### src/rtl/gray_tile_sequencer_pkg.sv
// ---------------------------------------------------------------------------
// gray_seq_pkg
// Shared types and constants for the gray tile sequencer slice.
//   gray_seq_state_t : sequencer FSM states
//   PIX_W / WORD_W   : RGB444 pixel width and packed 3-pixel RAM word width
//   rgb_word_t       : one RAM word, pixel 0 in bits [11:0]
//   gray_of()        : per-pixel luma, (5R + 9G + 2B) >> 4
// ---------------------------------------------------------------------------
package gray_seq_pkg;

    localparam int PIX_W  = 12;
    localparam int WORD_W = 36;

    typedef logic [WORD_W-1:0] rgb_word_t;

    typedef enum logic [2:0] {
        IDLE,
        RD0,
        RD1,
        RD2,
        RDW,
        WR0,
        WR1,
        WR2
    } gray_seq_state_t;

    // The weighted sum peaks at 16*15 = 240, so 8 bits never overflow and
    // the shifted result always fits a 4-bit gray level.
    function automatic logic [3:0] gray_of(input logic [PIX_W-1:0] pix);
        logic [7:0] sum;
        sum = 8'd5 * {4'b0000, pix[11:8]}
            + 8'd9 * {4'b0000, pix[7:4]}
            + 8'd2 * {4'b0000, pix[3:0]};
        return 4'(sum >> 4);
    endfunction

endpackage

### src/rtl/gray_tile_sequencer_if.sv
// ---------------------------------------------------------------------------
// gray_tile_sequencer_if
// Pixel RAM port bundle between the sequencer and the RAM.
//   rd_en / rd_addr   : read strobe and word address (sequencer -> RAM)
//   rd_data           : read word, valid one cycle after rd_en (RAM -> sequencer)
//   wr_en / wr_addr / wr_data : write request (sequencer -> RAM)
//   wr_ready          : write accepted when wr_en && wr_ready (RAM -> sequencer)
// Modports: master (sequencer side), slave (RAM side).
// ---------------------------------------------------------------------------
interface gray_tile_sequencer_if
    import gray_seq_pkg::*;
#(
    parameter int ADDR_W = 16
);
    logic              rd_en;
    logic [ADDR_W-1:0] rd_addr;
    rgb_word_t         rd_data;
    logic              wr_en;
    logic [ADDR_W-1:0] wr_addr;
    rgb_word_t         wr_data;
    logic              wr_ready;

    modport master (
        output rd_en, rd_addr, wr_en, wr_addr, wr_data,
        input  rd_data, wr_ready
    );

    modport slave (
        input  rd_en, rd_addr, wr_en, wr_addr, wr_data,
        output rd_data, wr_ready
    );
endinterface

### src/rtl/gray_tile_sequencer_gray_converter.sv
// ---------------------------------------------------------------------------
// gray_converter
// Purely combinational RGB444 -> gray datapath over one 3x3 tile window.
// Each output pixel carries its gray level replicated into R, G and B.
//   row0_in..row2_in   : window rows (3 packed pixels each)
//   row0_out..row2_out : converted rows
// ---------------------------------------------------------------------------
module gray_converter
    import gray_seq_pkg::*;
(
    input  rgb_word_t row0_in,
    input  rgb_word_t row1_in,
    input  rgb_word_t row2_in,
    output rgb_word_t row0_out,
    output rgb_word_t row1_out,
    output rgb_word_t row2_out
);

    function automatic rgb_word_t convert_word(input rgb_word_t w);
        rgb_word_t  r;
        logic [3:0] g;
        r = '0;
        for (int p = 0; p < 3; p++) begin
            g = gray_of(w[p*PIX_W +: PIX_W]);
            r[p*PIX_W +: PIX_W] = {g, g, g};
        end
        return r;
    endfunction

    assign row0_out = convert_word(row0_in);
    assign row1_out = convert_word(row1_in);
    assign row2_out = convert_word(row2_in);

endmodule

### src/rtl/gray_tile_sequencer.sv
// ---------------------------------------------------------------------------
// gray_tile_sequencer
// Walks an RGB444 image in pixel RAM as 3x3 tiles in raster order. For each
// tile it reads three row words, converts them through gray_converter and
// writes the three converted words to the destination buffer.
// Ports:
//   clk, rst            : clock, synchronous active-high reset
//   start, abort        : one-cycle requests to run / cancel an image
//   src_base, dst_base  : image word addresses, latched on accepted start
//   busy                : conversion in progress
//   done                : pulse in the cycle the last tile's last write is accepted
//   ram                 : pixel RAM port bundle (master side)
//   cycle_cnt           : busy-cycle counter, only when GRAY_SEQ_PERF_EN is defined
// Optional feature macro: GRAY_SEQ_PERF_EN
// ---------------------------------------------------------------------------
module gray_tile_sequencer
    import gray_seq_pkg::*;
#(
    parameter int IMG_W  = 12,
    parameter int IMG_H  = 9,
    parameter int ADDR_W = 16
)(
    input  logic                  clk,
    input  logic                  rst,
    input  logic                  start,
    input  logic                  abort,
    input  logic [ADDR_W-1:0]     src_base,
    input  logic [ADDR_W-1:0]     dst_base,
    output logic                  busy,
    output logic                  done,
    gray_tile_sequencer_if.master ram
`ifdef GRAY_SEQ_PERF_EN
    ,
    output logic [31:0]           cycle_cnt
`endif
);

    localparam int WPR       = IMG_W / 3;
    localparam int TILE_ROWS = IMG_H / 3;
    localparam int TC_W      = (WPR > 1) ? $clog2(WPR) : 1;
    localparam int TR_W      = (TILE_ROWS > 1) ? $clog2(TILE_ROWS) : 1;

    localparam logic [ADDR_W-1:0] ROW1_OFF  = ADDR_W'(WPR);
    localparam logic [ADDR_W-1:0] ROW2_OFF  = ADDR_W'(2 * WPR);
    localparam logic [ADDR_W-1:0] TROW_JUMP = ADDR_W'(2 * WPR + 1);
    localparam logic [TC_W-1:0]   TC_LAST   = TC_W'(WPR - 1);
    localparam logic [TR_W-1:0]   TR_LAST   = TR_W'(TILE_ROWS - 1);

    gray_seq_state_t   state;
    logic [TR_W-1:0]   tr;
    logic [TC_W-1:0]   tc;
    logic [ADDR_W-1:0] row_off;
    logic [ADDR_W-1:0] src_q;
    logic [ADDR_W-1:0] dst_q;
    rgb_word_t         win0, win1, win2;
    rgb_word_t         gray0, gray1, gray2;
    logic              last_tile;
    logic [ADDR_W-1:0] next_off;

    // row_off tracks row 0 of the current tile, i.e. 3*tr*WPR + tc. Moving
    // one tile right adds 1; wrapping to the next tile row skips the two
    // remaining pixel rows of the current tile row, adding 2*WPR + 1.
    assign last_tile = (tr == TR_LAST) && (tc == TC_LAST);
    assign next_off  = (tc == TC_LAST) ? (row_off + TROW_JUMP)
                                       : (row_off + ADDR_W'(1));

    // done is taken from the live handshake so it lands in the same cycle
    // the final write is accepted; an abort in that cycle suppresses it.
    assign done = (state == WR2) && ram.wr_ready && last_tile && !abort;

    gray_converter u_conv (
        .row0_in  (win0),
        .row1_in  (win1),
        .row2_in  (win2),
        .row0_out (gray0),
        .row1_out (gray1),
        .row2_out (gray2)
    );

    // Write data comes straight off the converter, selected by the current
    // write row; the window is all zero after reset so this reads 0 then.
    always_comb begin
        ram.wr_data = gray0;
        case (state)
            WR1:     ram.wr_data = gray1;
            WR2:     ram.wr_data = gray2;
            default: ram.wr_data = gray0;
        endcase
    end

    // Main sequencer. Strobes and addresses are registered, so each is
    // loaded on the transition into the state that presents it. Read data
    // lags rd_en by one cycle, so row k lands in the state after RDk.
    always_ff @(posedge clk) begin
        if (rst) begin
            state       <= IDLE;
            busy        <= 1'b0;
            ram.rd_en   <= 1'b0;
            ram.rd_addr <= '0;
            ram.wr_en   <= 1'b0;
            ram.wr_addr <= '0;
            tr          <= '0;
            tc          <= '0;
            row_off     <= '0;
            src_q       <= '0;
            dst_q       <= '0;
            win0        <= '0;
            win1        <= '0;
            win2        <= '0;
        end else if (state == IDLE) begin
            if (start && !abort) begin
                src_q       <= src_base;
                dst_q       <= dst_base;
                tr          <= '0;
                tc          <= '0;
                row_off     <= '0;
                ram.rd_en   <= 1'b1;
                ram.rd_addr <= src_base;
                busy        <= 1'b1;
                state       <= RD0;
            end
        end else if (abort) begin
            state     <= IDLE;
            busy      <= 1'b0;
            ram.rd_en <= 1'b0;
            ram.wr_en <= 1'b0;
        end else begin
            case (state)
                RD0: begin
                    ram.rd_addr <= src_q + row_off + ROW1_OFF;
                    state       <= RD1;
                end
                RD1: begin
                    win0        <= ram.rd_data;
                    ram.rd_addr <= src_q + row_off + ROW2_OFF;
                    state       <= RD2;
                end
                RD2: begin
                    win1      <= ram.rd_data;
                    ram.rd_en <= 1'b0;
                    state     <= RDW;
                end
                RDW: begin
                    win2        <= ram.rd_data;
                    ram.wr_en   <= 1'b1;
                    ram.wr_addr <= dst_q + row_off;
                    state       <= WR0;
                end
                WR0: begin
                    if (ram.wr_ready) begin
                        ram.wr_addr <= dst_q + row_off + ROW1_OFF;
                        state       <= WR1;
                    end
                end
                WR1: begin
                    if (ram.wr_ready) begin
                        ram.wr_addr <= dst_q + row_off + ROW2_OFF;
                        state       <= WR2;
                    end
                end
                WR2: begin
                    if (ram.wr_ready) begin
                        ram.wr_en <= 1'b0;
                        if (last_tile) begin
                            busy  <= 1'b0;
                            state <= IDLE;
                        end else begin
                            if (tc == TC_LAST) begin
                                tc <= '0;
                                tr <= tr + TR_W'(1);
                            end else begin
                                tc <= tc + TC_W'(1);
                            end
                            row_off     <= next_off;
                            ram.rd_en   <= 1'b1;
                            ram.rd_addr <= src_q + next_off;
                            state       <= RD0;
                        end
                    end
                end
                default: begin
                    state <= IDLE;
                end
            endcase
        end
    end

`ifdef GRAY_SEQ_PERF_EN
    // Busy-cycle counter: cleared by an accepted start, counts every busy
    // cycle, saturates at all ones and holds while idle.
    always_ff @(posedge clk) begin
        if (rst) begin
            cycle_cnt <= '0;
        end else if ((state == IDLE) && start && !abort) begin
            cycle_cnt <= '0;
        end else if (busy && (cycle_cnt != 32'hFFFF_FFFF)) begin
            cycle_cnt <= cycle_cnt + 32'd1;
        end
    end
`endif

endmodule

### src/flat_wrapper.sv
// flat-port wrapper written by rule: the top's interface ports become plain ports
module gray_tile_sequencer_flat import gray_seq_pkg::*;
#(
    parameter int IMG_W  = 12,
    parameter int IMG_H  = 9,
    parameter int ADDR_W = 16
)
  (clk, rst, start, abort, src_base, dst_base, busy, done, ram_rd_en, ram_rd_addr, ram_wr_en, ram_wr_addr, ram_wr_data, ram_rd_data, ram_wr_ready);
  gray_tile_sequencer_if #(.ADDR_W(ADDR_W)) ram_i ();
  input  logic clk;
  input  logic rst;
  input  logic start;
  input  logic abort;
  input  logic [ADDR_W-1:0] src_base;
  input  logic [ADDR_W-1:0] dst_base;
  output logic busy;
  output logic done;
  output wire logic [$bits(ram_i.rd_en)-1:0] ram_rd_en;
  output wire logic [$bits(ram_i.rd_addr)-1:0] ram_rd_addr;
  output wire logic [$bits(ram_i.wr_en)-1:0] ram_wr_en;
  output wire logic [$bits(ram_i.wr_addr)-1:0] ram_wr_addr;
  output wire logic [$bits(ram_i.wr_data)-1:0] ram_wr_data;
  input wire logic [$bits(ram_i.rd_data)-1:0] ram_rd_data;
  input wire logic [$bits(ram_i.wr_ready)-1:0] ram_wr_ready;
  assign ram_rd_en = ram_i.rd_en;
  assign ram_rd_addr = ram_i.rd_addr;
  assign ram_wr_en = ram_i.wr_en;
  assign ram_wr_addr = ram_i.wr_addr;
  assign ram_wr_data = ram_i.wr_data;
  assign ram_i.rd_data = ram_rd_data;
  assign ram_i.wr_ready = ram_wr_ready;
  gray_tile_sequencer #(.IMG_W(IMG_W), .IMG_H(IMG_H), .ADDR_W(ADDR_W)) u_core (.clk(clk), .rst(rst), .start(start), .abort(abort), .src_base(src_base), .dst_base(dst_base), .busy(busy), .done(done), .ram(ram_i));
endmodule
### config.mk
export PLATFORM = asap7
export DESIGN_NAME = gray_tile_sequencer_flat
export DESIGN_NICKNAME = d
export VERILOG_FILES = /design/src/rtl/gray_tile_sequencer_pkg.sv /design/src/rtl/gray_tile_sequencer_if.sv /design/src/rtl/gray_tile_sequencer_gray_converter.sv /design/src/rtl/gray_tile_sequencer.sv /design/src/flat_wrapper.sv
export SDC_FILE = /design/constraint.sdc
export NUM_CORES = 1
export LEC_CHECK = 0
export BUFFER_PORTS_ARGS = -buffer_cell BUFx2_ASAP7_75t_R
export CAP_MARGIN = 40
export CELL_PAD_IN_SITES_DETAIL_PLACEMENT = 0
export CELL_PAD_IN_SITES_GLOBAL_PLACEMENT = 1
export CORE_MARGIN = 0.5
export CORE_UTILIZATION = 52
export CORNER = WC
export DETAILED_ROUTE_END_ITERATION = 8
export PLACE_DENSITY = 0.92
export SETUP_SLACK_MARGIN = 40.0
export SYNTH_ARGS = -nofsm -noshare
export SYNTH_HDL_FRONTEND = slang
export SYNTH_HIERARCHICAL = 1
export SYNTH_MINIMUM_KEEP_SIZE = 0
export SYNTH_SLANG_ARGS = --single-unit
### constraint.sdc
# times in ps, capacitances in fF
create_clock -name clk -period 1580 [get_ports clk]
set_input_delay 474 -clock clk [delete_from_list [all_inputs] [get_ports clk]]
set_output_delay 474 -clock clk [all_outputs]
set_load 1 [all_outputs]
==> results of run 1 <==
==> synth_stat cells (2+ instances only) <==
library cell  instances  share of area
AND2x2              166          0.056
AND2x4                2         0.0011
AND3x1               40          0.013
AND4x1               13         0.0051
AND4x2                2        0.00090
AND5x1                2        0.00090
AO21x1              137          0.046
AO221x1              17         0.0096
AO22x1                9         0.0046
AO32x1                9         0.0040
AOI211x1              9         0.0061
AOI21x1              20         0.0090
AOI22x1               2         0.0011
BUFx2               344          0.097
BUFx3                 4         0.0013
BUFx4f                8         0.0036
BUFx6f                2         0.0011
DFFHQNx1            198           0.22
FAx1                 77          0.061
INVx1               254          0.043
MAJx2                50          0.025
NAND2x1             207          0.070
NAND3x1               6         0.0037
NOR2x1               39          0.013
NOR3x1                4         0.0025
OA211x2             183          0.082
OA21x2               48          0.019
OA22x2               13         0.0073
OA31x2                6         0.0051
OAI21x1              11         0.0049
OAI22x1              10         0.0056
OR2x2                35          0.012
OR3x1                43          0.014
OR4x1                13         0.0051
OR5x1                 5         0.0022
XNOR2x1               5         0.0034
XNOR2x2             120          0.074
XOR2x2               95          0.059
==> sequential cells by signal, indices dropped and copies added, names as in the netlist <==
register	cells
u_core/ram.rd_addr	16
u_core/busy	1
u_core/win2	36
u_core/tc	2
u_core/ram.wr_en	1
u_core/ram.wr_addr	16
u_core/ram.rd_en	1
u_core/state	3
u_core/win1	36
u_core/row_off	16
u_core/src_q	16
u_core/dst_q	16
u_core/tr	2
u_core/win0	36
==> cells in the final DEF (no fill, tap or decap), types with 77 or more instances in the layout <==
cell / netlist / routed
INVx1: 254 / 252
NAND2x1: 207 / 207
DFFHQNx1: 198 / 197
OA211x2: 183 / 183
AND2x2: 166 / 166
BUFx2: 344 / 150
AO21x1: 137 / 137
XNOR2x2: 120 / 120
XOR2x2: 95 / 95
FAx1: 77 / 77
==> final timing paths <==
| kind | slack, ps | depth (start not counted) | to | start |
|---|---|---|---|---|
| hold reg to reg | 83 | 1 | u_core/tr[0]$_SDFFE_PP0P_ | u_core/tr[0]$_SDFFE_PP0P_ |
| setup reg to reg | 589 | 17 | u_core/ram.wr_addr[14]$_SDFFE_PP0P_ | u_core/row_off[1]$_SDFFE_PP0P_ |
| hold / removal | 83 | 1 | u_core/tr[0]$_SDFFE_PP0P_ | u_core/tr[0]$_SDFFE_PP0P_ |
| setup / recovery | 211 | 13 | ram_wr_data[14] | u_core/win1[21]$_SDFFE_PP0P_ |
==> power by group through the flow <==
stage / clock network (mW) / logic, mW / registers (mW)
4_1_cts: 0.132 / 0.116 / 0.142
5_1_grt: 0.135 / 0.122 / 0.142
6_report: 0.130 / 0.116 / 0.141
2_1_floorplan: 0 / 0.113 / 0.142
3_5_place_dp: 0 / 0.115 / 0.145
3_3_place_gp: 0 / 0.114 / 0.145
==> per-layer routing <==
layer,up-vias,share of wire,track usage
M7,-,0,0
M6,0,0,0
M5,0,0.034,0.03133
M4,145,0.071,0.02467
M3,822,0.52,0.2296
M2,9235,0.38,0.2415
M1,6505,-,-
==> area by class of cell <==
| cell class | count | area [sq um] | share of cell area |
|---|---|---|---|
| clock buffer | 24 | 7.261 | 0.02820 |
| clock inverter | 8 | 0.9914 | 0.003851 |
| inverter | 254 | 11.17 | 0.04338 |
| multi-input combinational | 1405 | 164.0 | 0.6370 |
| sequential | 198 | 57.75 | 0.2243 |
| tap | 164 | 4.782 | 0.01858 |
| timing repair buffer | 155 | 11.49 | 0.04463 |
==> logic make-up after synthesis <==
family                     share of synthesized area
adders and majority gates                    0.08585
buffers and inverters                         0.1455
AOI/OAI and AO/OA                             0.2074
xor gates and xnor gates                      0.1369
and+or+nand+nor                               0.2018
DFF                                           0.2225
==> worst max-delay path: stages, from the launching register on <==
cell and delay [ps]:
DFFHQNx1 84, INVx1 42, AND2x2 42, XNOR2x2 55, FAx1 89, FAx1 130
OR2x2 57, FAx1 37, XNOR2x2 65, XNOR2x2 43, AND2x2 31, AO21x1 34
AO21x1 33, BUFx2 32
==> through the flow <==
stage / power (mW) / util / hold WS (ps) / cells
CTS: 0.3890 / 0.5226 / 82.81 / 2208
global route: 0.3990 / 0.5226 / 87.68 / 2208
floorplan: 0.2546 / - / 77.98 / 2215
finish: 0.3877 / 0.5226 / 83.07 / 2208
detailed placement: 0.2607 / 0.5059 / 82.48 / 2176
global placement: 0.2593 / 0.5059 / 79.37 / 2176
==> flow_summary.ini, run 1 <==
[status]
status = finished, final reports clean

[drt]
via_per_inst = 7.567
wl_m3_microns = 2477
m4_wirelength_microns = 341
ant_nets = 0
firstDrtPassIters = 4
drt_iter0_markers = 380
drt-m2-wl_microns = 1805
routedWlPerCell_microns = 2.168
drc = 0
routed_wl_microns = 4786
vias = 16710

[sta]
hold_viol = 0
grt_setup_unrepaired = false
slew_headroom = 0.1013
setup_violations = 0
setup_ws_ps = 210.7
fin_tns_setup_ps = 0
max_freq_mhz = 730.3
period_share = 0.8667
worst_pin_slew_ps = 287.6
maxSlewViolCount = 0
period_needed_ps = 1369
skew_ps = 9.334

[synthesis]
netlist_area_sq_um = 259.5
yosys_warnings = 34
synth_top_flop_cell = DFFHQNx1
synth_nets = 2365
synthCells = 2215
async_flop_share = 0
synth_cell_types = 45
seq_area_frac_synth = 0.2225
syn_area_per_cell_sq_um = 0.1172
ys_seq_elements = 198

[die]
start_util = 0.5268
rows = 82
die_h_microns = 23.34
pin_count = 145
core_sq_um = 492.6
die_w_microns = 23.34
die-area_sq_um = 544.7

[global_route]
grt_pass1_wl_microns = 7555
grt.total_usage = 0.1086
grt_max_degree = 109
grt_pass1_vias = 15470
grt.overflow.total = 0

[clocking]
cts_sinks = 198
cts_setup_buffers = 0
cts_buffers = 17
htree_levels = 4
clockRootBuffer = BUFx8
cts_tree = built
cts.hold.buffers_added = 0
cts.clk_slew.worst_paths_ps = 22
insertion_delay_ps = 121
cts_buffer_depth = 2
ctsResizeCount = 0

[power]
peakVddDrop_mv = 0.7408
power.internal_mw = 0.2689
pwr_density_cell_nw_per_um2 = 1506
seq_power_share = 0.365
pwr-share-comb = 0.299
p_leak_nw = 3739
switchingPower_mw = 0.1150
p_sw_frac = 0.2967
clkPwrFrac = 0.336

[setup_path]
arrival_ps = 895
crit_path_start_kind = flip-flop
end_kind = primary output
crit_required_ps = 1106
path_max_fanout = 4
path_class = reg -> out

[cells_and_area]
area_growth_pct = -0.7923
antenna_cells = 0
nets = 2181
drive_gt1_frac = 0.4477
fillCellCount = 2475
final_area_sq_um = 257.4

[min_path]
hold_class = reg -> reg

[placement]
gp_congestion = 0.5718
place_ws_ps = 333.3
numPortBuffers = 144
dp_hpwl_microns = 3682
placed_cell_area_sq_um = 249.2

[run]
maxCapViolations = 0
Note: power is estimated with default switching activity, not from simulation.
==> run 2, diff against run 1 <==
ABC_AREA = 1   (was default)
==> run 2 against run 1 <==
Maximum frequency rose by 0.45%. Utilization grew 1.1 points. Critical path depth up 2. Global-route usage up 0.23 points. Combinational power rose by 110%. Die area up 2.3%. Non-clock buffer count grew 1. Hold slack better by 3.8 ps. Worst setup slack better by 6.1 ps. Wire length increased by 4.9%.
==> flow_summary.ini, run 2 <==
[sta]
fin_hold_ws_ps = 86.85
fin_tns_setup_ps = 0
grt_setup_unrepaired = false
skew_ps = 8.947
maxSlewViolCount = 0
setup_ws_ps = 216.7
worst_pin_slew_ps = 252.4
hold_viol = 0
period_needed_ps = 1363
period_share = 0.8628
max_freq_mhz = 733.5
slew_headroom = 0.2113
setup_violations = 0

[synthesis]
synthCells = 2329
synth_cell_types = 38
seq_area_frac_synth = 0.2173
synth_nets = 2479
async_flop_share = 0
yosys.area.top_type = DFFHQNx1
synth_xor_area_frac = 0.1023
netlist_top_cells_count = 384 x INVx1, 261 x BUFx2, 250 x NAND2x1
syn_area_per_cell_sq_um = 0.1141
synthAdderAreaFrac = 0.06509
netlist_area_sq_um = 265.6
yosys.area_share.simple = 0.2177
synth_top_flop_cell = DFFHQNx1
synth_compound_area_frac = 0.2498
synth_area_leaders = DFFHQNx1 22%, NAND2x1 8.2%, XOR2x2 7.7%
yosysTopAreaCellShare = 0.2173
yosysMostFrequentCell = INVx1
synth_comb_area_leader = compound AO/OA/AOI/OAI gates
yosys_warnings = 34
ys_seq_elements = 198

[setup_path]
slowest_delay_ps = 123
path_max_fanout = 4
r2r-start = u_core/state[0]$_SDFFE_PP0P_
rr_worst_depth = 9
crit_slowest_cell = FAx1
arrival_ps = 889
cpLargestDelayFamily = adder cells
crit_required_ps = 1106
path_cells = INVx1, XOR2x2, XOR2x2, FAx1, NOR2x2, AOI211x1, NAND2x1, INVx2, FAx1, MAJx2, MAJx2, OAI21x1, AO22x1, AO21x1, BUFx2
reg2reg_setup_slack_ps = 677
rr_endpoint = u_core/row_off[6]$_SDFFE_PP0P_
path_class = reg -> out
crit_path_start_kind = flip-flop
critPathBufInv = 3
end_kind = primary output

[clocking]
clockRootBuffer = BUFx8
insertion_delay_ps = 120
ctsResizeCount = 0
cts.clk_slew.worst_paths_ps = 22
cts_buffer_depth = 2
htree_levels = 4
cts_buffers = 17
cts.hold.buffers_added = 0
cts_setup_buffers = 0
cts_sinks = 198
cts_tree = built

[min_path]
min_path_cells = 1
hold_start = u_core/src_q[0]$_SDFFE_PP0P_
hold_class = reg -> reg
holdPathEnd = u_core/src_q[0]$_SDFFE_PP0P_

[drt]
via_per_inst = 7.195
m4_wirelength_microns = 325
routedWlPerCell_microns = 2.092
drt-m2-wl_microns = 1916
firstDrtPassIters = 4
drc = 0
top_layer = M5
ant_nets = 0
wl_m3_microns = 2668
vias = 17270
drt_iter0_markers = 397
routed_wl_microns = 5022

[global_route]
grt_pass1_wl_microns = 7980
grt.overflow.total = 0
grt.total_usage = 0.1109
grt_max_degree = 109
grt_pass1_vias = 16440

[cells_and_area]
final_cell_mix = 382 x INVx1, 250 x NAND2x1, 198 x DFFHQNx1, 152 x BUFx2, 127 x XOR2x2
layout_commonest_cell = INVx1
nets = 2373
antenna_cells = 0
area_growth_pct = 1.312
finish.utilization = 0.5333
drive_gt1_frac = 0.3342
reg_top3 = u_core/win0: 36 flops, u_core/win1: 36 flops, u_core/win2: 36 flops

[die]
die_h_microns = 23.60
die-area_sq_um = 557.1
pin_count = 145
die_w_microns = 23.60
start_util = 0.5264
core_sq_um = 504.6
rows = 83

[placement]
dp_hpwl_microns = 4054
place_ws_ps = 338.1
numPortBuffers = 144
gp_congestion = 0.5601

[power]
p_leak_nw = 3627
pwr_density_cell_nw_per_um2 = 2002
peakVddDrop_mv = 0.8424

[run]
maxCapViolations = 0

[status]
status = finished, final reports clean
run 2: worst max-delay path by stage:
stage	start	end	depth (start not counted)
floorplan	u_core/win2[16]$_SDFFE_PP0P_	ram_wr_data[23]	14
global placement	u_core/win1[9]$_SDFFE_PP0P_	ram_wr_data[3]	15
detailed placement	u_core/win1[9]$_SDFFE_PP0P_	ram_wr_data[3]	15
CTS	u_core/win1[9]$_SDFFE_PP0P_	ram_wr_data[3]	15
global route	u_core/win1[9]$_SDFFE_PP0P_	ram_wr_data[3]	15
finish	u_core/win1[9]$_SDFFE_PP0P_	ram_wr_data[3]	15
run 2: cells by family after synthesis:
group | Yosys count
AOI/OAI and AO/OA | 599
xor gates and xnor gates | 169
adders and majority gates | 89
buffers and inverters | 672
DFF | 198
and+or+nand+nor | 602
run 2: layout make-up:
| cell class | instances | area (sq um) |
|---|---|---|
| clock buffer | 22 | 6.809 |
| clock inverter | 9 | 2.274 |
| inverter | 391 | 17.26 |
| fill | 2582 | 235.5 |
| timing repair buffer | 156 | 11.56 |
| multi-input combinational | 1459 | 168.6 |
| sequential | 198 | 57.74 |
| tap | 166 | 4.841 |
run 2: per-stage QoR:
stage / cells / cell area, sq um / power, mW
after floorplan: 2329 / 265.6 / 0.3991
after global placement: 2370 / 260.0 / 0.4107
after detailed placement: 2370 / 260.0 / 0.4140
after CTS: 2401 / 269.1 / 0.5410
after global routing: 2401 / 269.1 / 0.5585
final: 2401 / 269.1 / 0.5388
run 2: worst register-to-register path, stage by stage, from the launching register on:
cell      delay (ps)
DFFHQNx1         116
NAND2x1           60
NOR2x1            95
AND2x2           109
INVx2            102
OA21x2            62
AO21x1           108
NOR2x1           134
AO22x1            76
AND2x2            32
run 2: layer usage:
layer / up-vias / GRT usage
M7: - / 0
M6: 0 / 0
M5: 0 / 0.02361
M4: 112 / 0.02205
M3: 728 / 0.2419
M2: 9541 / 0.2474
M1: 6893 / -
run 2: where the power goes:
part,internal (mW),switching (mW)
Sequential,0.152,0.0147
Combinational,0.111,0.129
Clock,0.0766,0.0519
==> run 3, diff against run 2 <==
==> constraint.sdc (replaced) <==
# times in ps, capacitances in fF
create_clock -name clk -period 1580 [get_ports clk]
set_input_delay 316 -clock clk [delete_from_list [all_inputs] [get_ports clk]]
set_output_delay 316 -clock clk [all_outputs]
set_load 1 [all_outputs]
==> run 3 against run 2 <==
Clock power shrank 3%. Highest routed layer unchanged. Power fell by 0.71%. Sequential cell count is the same. First-iteration DRC count shrank 18%. Die area did not move.
==> flow_summary.ini, run 3 (synthesis results as in run 2) <==
[sta]
worst_pin_slew_ps = 229.2
setup_violations = 0
period_needed_ps = 1205
period_share = 0.7627
hold_viol = 0
slew_headroom = 0.2837
max_freq_mhz = 829.9
grt_setup_unrepaired = false
skew_ps = 10.22
fin_tns_setup_ps = 0
maxSlewViolCount = 0
setup_ws_ps = 375.0

[setup_path]
path_max_fanout = 4
end_kind = primary output
path_cells = INVx1, XOR2x2, XOR2x2, FAx1, NOR2x2, AOI211x1, NAND2x1, INVx2, FAx1, MAJx2, MAJx2, OAI21x1, AO22x1, AO21x1, BUFx2
crit_required_ps = 1264
rr_endpoint = u_core/row_off[9]$_SDFFE_PP0P_
rr_worst_depth = 9
slowest_delay_ps = 123
reg2reg_setup_slack_ps = 687
crit_slowest_cell = FAx1
arrival_ps = 889
crit_path_start_kind = flip-flop
r2r-start = u_core/state[0]$_SDFFE_PP0P_
path_class = reg -> out

[die]
pin_count = 145
core_sq_um = 504.6
rows = 83
die_h_microns = 23.60
die_w_microns = 23.60
start_util = 0.5264
die-area_sq_um = 557.1

[clocking]
htree_levels = 4
clockRootBuffer = BUFx8
cts_tree = built
cts.clk_slew.worst_paths_ps = 21
cts_setup_buffers = 0
ctsResizeCount = 0
cts_sinks = 198
cts_buffer_depth = 2
insertion_delay_ps = 122
cts.hold.buffers_added = 0
cts_buffers = 17

[min_path]
hold_start = u_core/src_q[0]$_SDFFE_PP0P_
hold_class = reg -> reg
min_path_cells = 1
holdPathEnd = u_core/src_q[0]$_SDFFE_PP0P_

[cells_and_area]
layout_commonest_cell = INVx1
antenna_cells = 0
area_growth_pct = 1.136
nets = 2373
final_area_sq_um = 268.7
drive_gt1_frac = 0.3345
reg_top3 = u_core/win0: 36 flops, u_core/win1: 36 flops, u_core/win2: 36 flops
final_cell_mix = 382 x INVx1, 250 x NAND2x1, 198 x DFFHQNx1, 152 x BUFx2, 127 x XOR2x2

[drt]
ant_nets = 0
drt_iter0_markers = 326
via_per_inst = 7.222
routedWlPerCell_microns = 2.082
routed_wl_microns = 5000
firstDrtPassIters = 4
vias = 17350
drc = 0

[placement]
place_ws_ps = 496.0
gp_congestion = 0.5604
dp_hpwl_microns = 4052
placed_cell_area_sq_um = 260.0
numPortBuffers = 144

[status]
status = finished, final reports clean

[power]
pwr_density_cell_nw_per_um2 = 1991
p_leak_nw = 3620
peakVddDrop_mv = 0.8507

[global_route]
grt_pass1_vias = 16470
grt_max_degree = 109
grt.overflow.total = 0
grt_pass1_wl_microns = 7962
grt.total_usage = 0.1107

[run]
maxCapViolations = 0
==> run 3: changes by cell type in the layout (fill, tap and decap cells not counted) <==
cell	before	now
BUFx24	3	2
BUFx4f	1	2
CKINVDCx5p33	2	3
CKINVDCx6p67	2	0
INVx6	1	3
==> run 3: layout make-up <==
cell class / instances / area [sq um]
Clock inverter: 10 / 2.129
Clock buffer: 22 / 6.488
Sequential cell: 198 / 57.74
Fill cell: 2639 / 236.0
Inverter: 391 / 17.26
Multi-Input combinational cell: 1459 / 168.6
Timing Repair Buffer: 156 / 11.56
Tap cell: 166 / 4.841
==> run 3: worst max path at each step <==
| stage | endpoint | startpoint | depth (start not counted) | slack (ps) |
|---|---|---|---|---|
| floorplan | ram_wr_data[23] | u_core/win2[16]$_SDFFE_PP0P_ | 14 | 533 |
| global placement | ram_wr_data[3] | u_core/win1[9]$_SDFFE_PP0P_ | 15 | 516 |
| detailed placement | ram_wr_data[11] | u_core/win1[9]$_SDFFE_PP0P_ | 15 | 496 |
| CTS | ram_wr_data[11] | u_core/win1[9]$_SDFFE_PP0P_ | 15 | 363 |
| global route | ram_wr_data[11] | u_core/win1[9]$_SDFFE_PP0P_ | 15 | 328 |
| finish | ram_wr_data[11] | u_core/win1[9]$_SDFFE_PP0P_ | 15 | 375 |
==> run 3: routing by layer <==
metal  part of all wire  wire, microns  GRT usage
M4                0.071            356    0.02330
M5                0.020            102    0.02404
M2                 0.38           1899     0.2452
M6                    0              0          0
M7                    0              0          0
M3                 0.53           2641     0.2418
==> run 3: per-stage QoR <==
stage / cells / power (mW) / hold WS (ps) / util
2_1_floorplan: 2329 / 0.3991 / 82.84 / -
3_3_place_gp: 2370 / 0.4107 / 85.42 / 0.5153
3_5_place_dp: 2370 / 0.4139 / 86.42 / 0.5153
4_1_cts: 2402 / 0.5370 / 86.59 / 0.5324
5_1_grt: 2402 / 0.5543 / 89.37 / 0.5324
6_report: 2402 / 0.5350 / 86.40 / 0.5324
==> run 3: power breakdown <==
group          internal, mW  switching (mW)
registers             0.152          0.0147
clock network        0.0728          0.0523
logic                 0.111           0.129
==> run 3: worst max-delay path, delay by kind of cell, from the launching register on <==
family	cells	cell delay [ps]
adders and majority gates	4	265
AOI/OAI and AO/OA	4	125
xor gates and xnor gates	2	113
buffers and inverters	3	101
DFF	1	84
and+or+nand+nor	2	80
